**src/rtl/audio_pkg.sv**
```systemverilog
// Shared constants and types for the audio sample path (distortion, reader, filter).
package audio_pkg;

    localparam int unsigned DATA_W = 8;
    localparam int unsigned DEPTH  = 1024;
    localparam int unsigned ADDR_W = 10;
    localparam int unsigned TAPS   = 5;

    typedef logic [DATA_W-1:0] sample_t;

    typedef enum logic [2:0] {
        IDLE,
        FETCH,
        CAPTURE,
        PRESENT,
        DONE
    } reader_state_t;

endpackage

```
**src/rtl/tap_shift_reg.sv**
```systemverilog
// Sliding sample history: tap 0 holds the newest sample, the oldest tap falls off on each shift.
module tap_shift_reg #(
    parameter int unsigned TAPS   = 5,
    parameter int unsigned DATA_W = 8
) (
    input  logic                   clk,
    input  logic                   rst_n,
    input  logic                   clr,
    input  logic                   shift_en,
    input  logic [DATA_W-1:0]      din,
    output logic [TAPS*DATA_W-1:0] taps
);

    always_ff @(posedge clk or negedge rst_n) begin
        if (!rst_n) begin
            taps <= '0;
        end else if (clr) begin
            taps <= '0;
        end else if (shift_en) begin
            taps <= {taps[(TAPS-1)*DATA_W-1:0], din};
        end
    end

endmodule

```
**src/rtl/bram_window_reader.sv**
```systemverilog
// Sequential frame reader: fetches one BRAM sample per window and presents a TAPS-deep
// sliding history to the filter over a valid/ready handshake.
module bram_window_reader #(
    parameter int unsigned DEPTH  = audio_pkg::DEPTH,
    parameter int unsigned ADDR_W = audio_pkg::ADDR_W,
    parameter int unsigned DATA_W = audio_pkg::DATA_W,
    parameter int unsigned TAPS   = audio_pkg::TAPS
) (
    input  logic                   clk,
    input  logic                   rst_n,
    input  logic                   start,
    output logic                   busy,
    output logic                   done,
    output logic                   bram_rd_en,
    output logic [ADDR_W-1:0]      bram_addr,
    input  logic [DATA_W-1:0]      bram_rd_data,
    output logic                   win_valid,
    input  logic                   win_ready,
    output logic [TAPS*DATA_W-1:0] win_data,
    output logic [ADDR_W-1:0]      win_index
);

    import audio_pkg::*;

    localparam logic [ADDR_W-1:0] LAST = ADDR_W'(DEPTH - 1);

    reader_state_t     state;
    logic [ADDR_W-1:0] count;
    logic              hist_clr;
    logic              hist_shift;

    // History clears on the accepting edge so window 0 sees zero-padded older taps.
    assign hist_clr   = (state == IDLE) && start;
    assign hist_shift = (state == CAPTURE);

    tap_shift_reg #(
        .TAPS   (TAPS),
        .DATA_W (DATA_W)
    ) u_hist (
        .clk      (clk),
        .rst_n    (rst_n),
        .clr      (hist_clr),
        .shift_en (hist_shift),
        .din      (bram_rd_data),
        .taps     (win_data)
    );

    always_ff @(posedge clk or negedge rst_n) begin
        if (!rst_n) begin
            state      <= IDLE;
            count      <= '0;
            busy       <= 1'b0;
            done       <= 1'b0;
            bram_rd_en <= 1'b0;
            bram_addr  <= '0;
            win_valid  <= 1'b0;
            win_index  <= '0;
        end else begin
            case (state)
                IDLE: begin
                    if (start) begin
                        count      <= '0;
                        busy       <= 1'b1;
                        bram_rd_en <= 1'b1;
                        bram_addr  <= '0;
                        state      <= FETCH;
                    end
                end
                FETCH: begin
                    bram_rd_en <= 1'b0;
                    state      <= CAPTURE;
                end
                CAPTURE: begin
                    win_index <= count;
                    win_valid <= 1'b1;
                    state     <= PRESENT;
                end
                PRESENT: begin
                    if (win_ready) begin
                        win_valid <= 1'b0;
                        if (count == LAST) begin
                            busy  <= 1'b0;
                            done  <= 1'b1;
                            state <= DONE;
                        end else begin
                            count      <= count + 1'b1;
                            bram_addr  <= count + 1'b1;
                            bram_rd_en <= 1'b1;
                            state      <= FETCH;
                        end
                    end
                end
                DONE: begin
                    done  <= 1'b0;
                    state <= IDLE;
                end
                default: state <= IDLE;
            endcase
        end
    end

endmodule

```
**config.mk**
```make
export PLATFORM = asap7
export DESIGN_NAME = bram_window_reader
export DESIGN_NICKNAME = d
export VERILOG_FILES = /design/src/rtl/audio_pkg.sv /design/src/rtl/tap_shift_reg.sv /design/src/rtl/bram_window_reader.sv
export SDC_FILE = /design/constraint.sdc
export NUM_CORES = 1
export LEC_CHECK = 0
export ABC_AREA = 1
export BUFFER_PORTS_ARGS = -buffer_cell BUFx2_ASAP7_75t_R
export CAP_MARGIN = 30
export CELL_PAD_IN_SITES_DETAIL_PLACEMENT = 0
export CELL_PAD_IN_SITES_GLOBAL_PLACEMENT = 1
export CORE_MARGIN = 1.2
export CORE_UTILIZATION = 40
export CORNER = TC
export CTS_BUF_LIST = BUFx8_ASAP7_75t_R BUFx16f_ASAP7_75t_R
export CTS_CLUSTER_SIZE = 12
export DETAILED_ROUTE_END_ITERATION = 8
export PLACE_DENSITY_LB_ADDON = 0.1
export SLEW_MARGIN = 20
export SYNTH_ARGS = -nofsm -noshare
export SYNTH_HDL_FRONTEND = slang
export SYNTH_HIERARCHICAL = 1
export SYNTH_MINIMUM_KEEP_SIZE = 0
export SYNTH_SLANG_ARGS = --single-unit
```
**constraint.sdc**
```tcl
# times in ps, capacitances in fF
create_clock -name clk -period 410 [get_ports clk]
set_input_delay 0 -clock clk [delete_from_list [all_inputs] [get_ports clk]]
set_output_delay 0 -clock clk [all_outputs]
set_load 1 [all_outputs]
```
==> summary.txt <==
Setup path
  • Endpoint class of the critical path: register
  • Capturing point of the worst reg2reg path: u_hist/taps[30]
  • Worst path arrival time: 375 ps
  • RR Startpoint: state[2]
  • CP max stage cell: INVx1
  • Critical path peak fanout: 63
  • Critical Path RT: 444 ps
  • Critical path launch point type: register
  • Kind of critical path: reg2reg
  • FF-to-FF path depth: 7
  • R2r setup slk: 69 ps
  • Cell family with most CP delay: buffers and inverters
  • Max incr delay on CP: 75 ps
  • WP buf/inv: 3
  • CP cell instances: INVx3, NOR2x2, AND2x2, BUFx6f, INVx1, NAND2x1, AOI21x1

Clock network
  • Clk sinks: 67
  • CTS max path bufs: 2
  • TritonCTS buffer count: 9
  • Worst-path clk slew: 15 ps
  • Post_cts resized: 0
  • H-tree Lvls: 3
  • Root Buffer: BUFx8
  • Post-CTS setup buffer count: 0
  • Worst skew pair latency: 53 ps
  • TritonCTS clock tree: built
  • Hold_buf cts: 21

Synth
  • Post-synthesis sequential area ratio: 0.4372
  • Syn avg cell area: 0.1482 um^2
  • Cells after Synth: 392
  • Post-synthesis cell type count: 26
  • FFs w/ async S/R, synth: 1.000
  • Most used DFF post-synth: DFFASRHQNx1
  • Area of the mapped netlist: 58.09 um^2
  • Yosys warnings: 33
  • Area leader, netlist: DFFASRHQNx1
  • Flops & latches, synth: 67
  • Synth top area share: 0.4372
  • Top post-synthesis cells by area: DFFASRHQNx1 44%, NAND2x1 9.9%, NAND3x1 9.9%

Layout
  • Layout Cells excl Fill: 643
  • Sequential cell area: 25.40 um^2
  • Share of cells above drive strength 1: 0.3514
  • Area delta synth->final: 22.64%
  • Final core utilization: 0.5002
  • Diodes inserted: 0
  • Final nets: 563
  • Fillers: 805
  • Post-route cell area: 71.24 um^2
  • Multi-input logic area: 26.71 um^2

Die
  • Die Span Y: 14.45 um
  • Initial Utilization: 0.4079
  • Die Area: 208.8 um^2
  • Die Wd: 14.45 um
  • # IOs: 76
  • Core footprint: 142.4 um^2
  • Placement row count: 44

Routing
  • DR iter-0 viols: 111
  • Post-Route WL: 1104 um
  • M4 wire len: 66 um
  • DRC viols: 0
  • Vias per cell: 5.776
  • Vias post-DR: 3,714
  • M3 WL: 560 um
  • Routed len/inst: 1.717 um
  • DRT M2 WL: 432 um
  • Final ANT Viol Nets: 0
  • Pre-antenna DRT Iters: 4

Power and ir drop
  • Total power: 0.9724 mW
  • P per Cell Area: 13,650 nW/um^2
  • VDD IR max: 0.004929 V
  • Leak: 50.89 nW

STA
  • Sum of negative setup slack: 0 ps
  • Max-slew headroom: 0.4419
  • Unrepaired setup endpoints after global routing: false
  • Period utilization: 0.8324
  • Minimum clock period after layout: 341.3 ps
  • Hold Violations, Final: 0
  • Final Skew: 3.039 ps
  • Worst Max-Slew Pin Slew: 178.6 ps
  • Fin. max-slew vios: 0
  • Final setup fails: 0
  • Maximum clock rate: 2.930 GHz

Status
  • Status: complete, no violations

Run
  • Max_cap viols: 0

Global routing
  • Congestion Overflow GR: 0
  • Vias in the first global route: 3,601
  • First-pass GRT wire length: 1790 um
  • Largest net degree at the start of global routing: 64
  • Total GRT Usage: 0.06757

Placement
  • Detailed Place HPWL: 774 um
  • Post-placement cell area: 67.45 um^2
  • DP Cell Count: 607
  • Number of port buffers: 75
  • Routability Congestion: 0.5270

Worst hold path
  • Worst hold path type: in2async
power breakdown:
group          internal, mW  switching [mW]
combinational         0.176           0.345
clock                 0.100          0.0693
sequential            0.245          0.0378
total                 0.520           0.452
state kept, by name, summed over array words and instances, names as in the netlist:
signal,count
done,1
count,10
bram_rd_en,1
busy,1
win_valid,1
state,3
win_index,10
u_hist/taps,40
worst max path at each step:
stage | startpoint | endpoint | slack [ps] | cells after the start
2_1_floorplan | state[2] | u_hist/taps[0] | 113 | 9
3_3_place_gp | state[2] | u_hist/taps[30] | 78 | 7
3_5_place_dp | state[2] | u_hist/taps[31] | 73 | 7
4_1_cts | state[2] | u_hist/taps[7] | 78 | 7
5_1_grt | state[2] | u_hist/taps[4] | 62 | 7
6_report | state[2] | u_hist/taps[30] | 69 | 7
synth_stat cells (4+ instances only):
cell type and count:
AOI21x1 14, OAI21x1 23, INVx1 43, NAND3x1 36
NAND2x2 36, AO21x1 17, NAND2x1 66, NOR2x2 6
BUFx3 6, BUFx6f 4, NOR2x1 19, INVx2 29
DFFASRHQNx1 67
final cells by class:
cell class              instances  share of cell area
flip-flops and latches         67              0.3565
multi-input cells             230              0.3749
clock inverters                 3            0.002251
well taps                      88             0.03602
clock buffers                  12             0.02947
repair buffers                100              0.1048
tie cells                      67             0.04114
inverters                      76             0.05485
layout by cell type (no fill, tap or decap):
cell	count
NAND3x1	36
XOR2x2	3
AO21x1	17
BUFx8	12
AOI21x1	14
NOR2x1	19
INVx6	1
NAND2x2	36
BUFx3	2
INVx3	3
TIEHIx1	67
OR4x1	1
NAND2x1	66
DFFASRHQNx1	67
AO221x1	1
BUFx2	96
AND2x2	3
AND3x1	3
NOR2x2	6
OAI21x1	23
BUFx6f	2
INVx1	44
INVx2	31
NOR3x1	2
logic make-up after synthesis:
| group | synth area share |
|---|---|
| other | 0.001506 |
| AND/OR/NAND/NOR | 0.3491 |
| AO/OA/AOI/OAI | 0.1024 |
| buffers and inverters | 0.1014 |
| flip-flops | 0.4372 |
| XOR/XNOR | 0.008283 |
worst register-to-register path, stage delays in order (launching register included):
cell and delay (ps):
DFFASRHQNx1 74, INVx3 20, NOR2x2 21, AND2x2 33, BUFx6f 40, INVx1 98, NAND2x1 22, AOI21x1 15
routing by layer:
metal	up-vias	GRT usage	part of all wire
M6	0	0	0
M3	138	0.1349	0.51
M5	0	0.02844	0.041
M7	-	0	0
M2	2086	0.1472	0.39
M1	1434	-	-
M4	56	0.02029	0.060
per-stage QoR:
stage                     hold slack [ps]  setup slack (ps)
after floorplan                    -21.16             112.5
after global placement              26.82             78.14
after detailed placement            26.73             73.06
after CTS                           3.597             78.05
after global routing                5.097             62.34
final                               4.725             68.71
No activity file was read; power rests on OpenSTA's default activity.
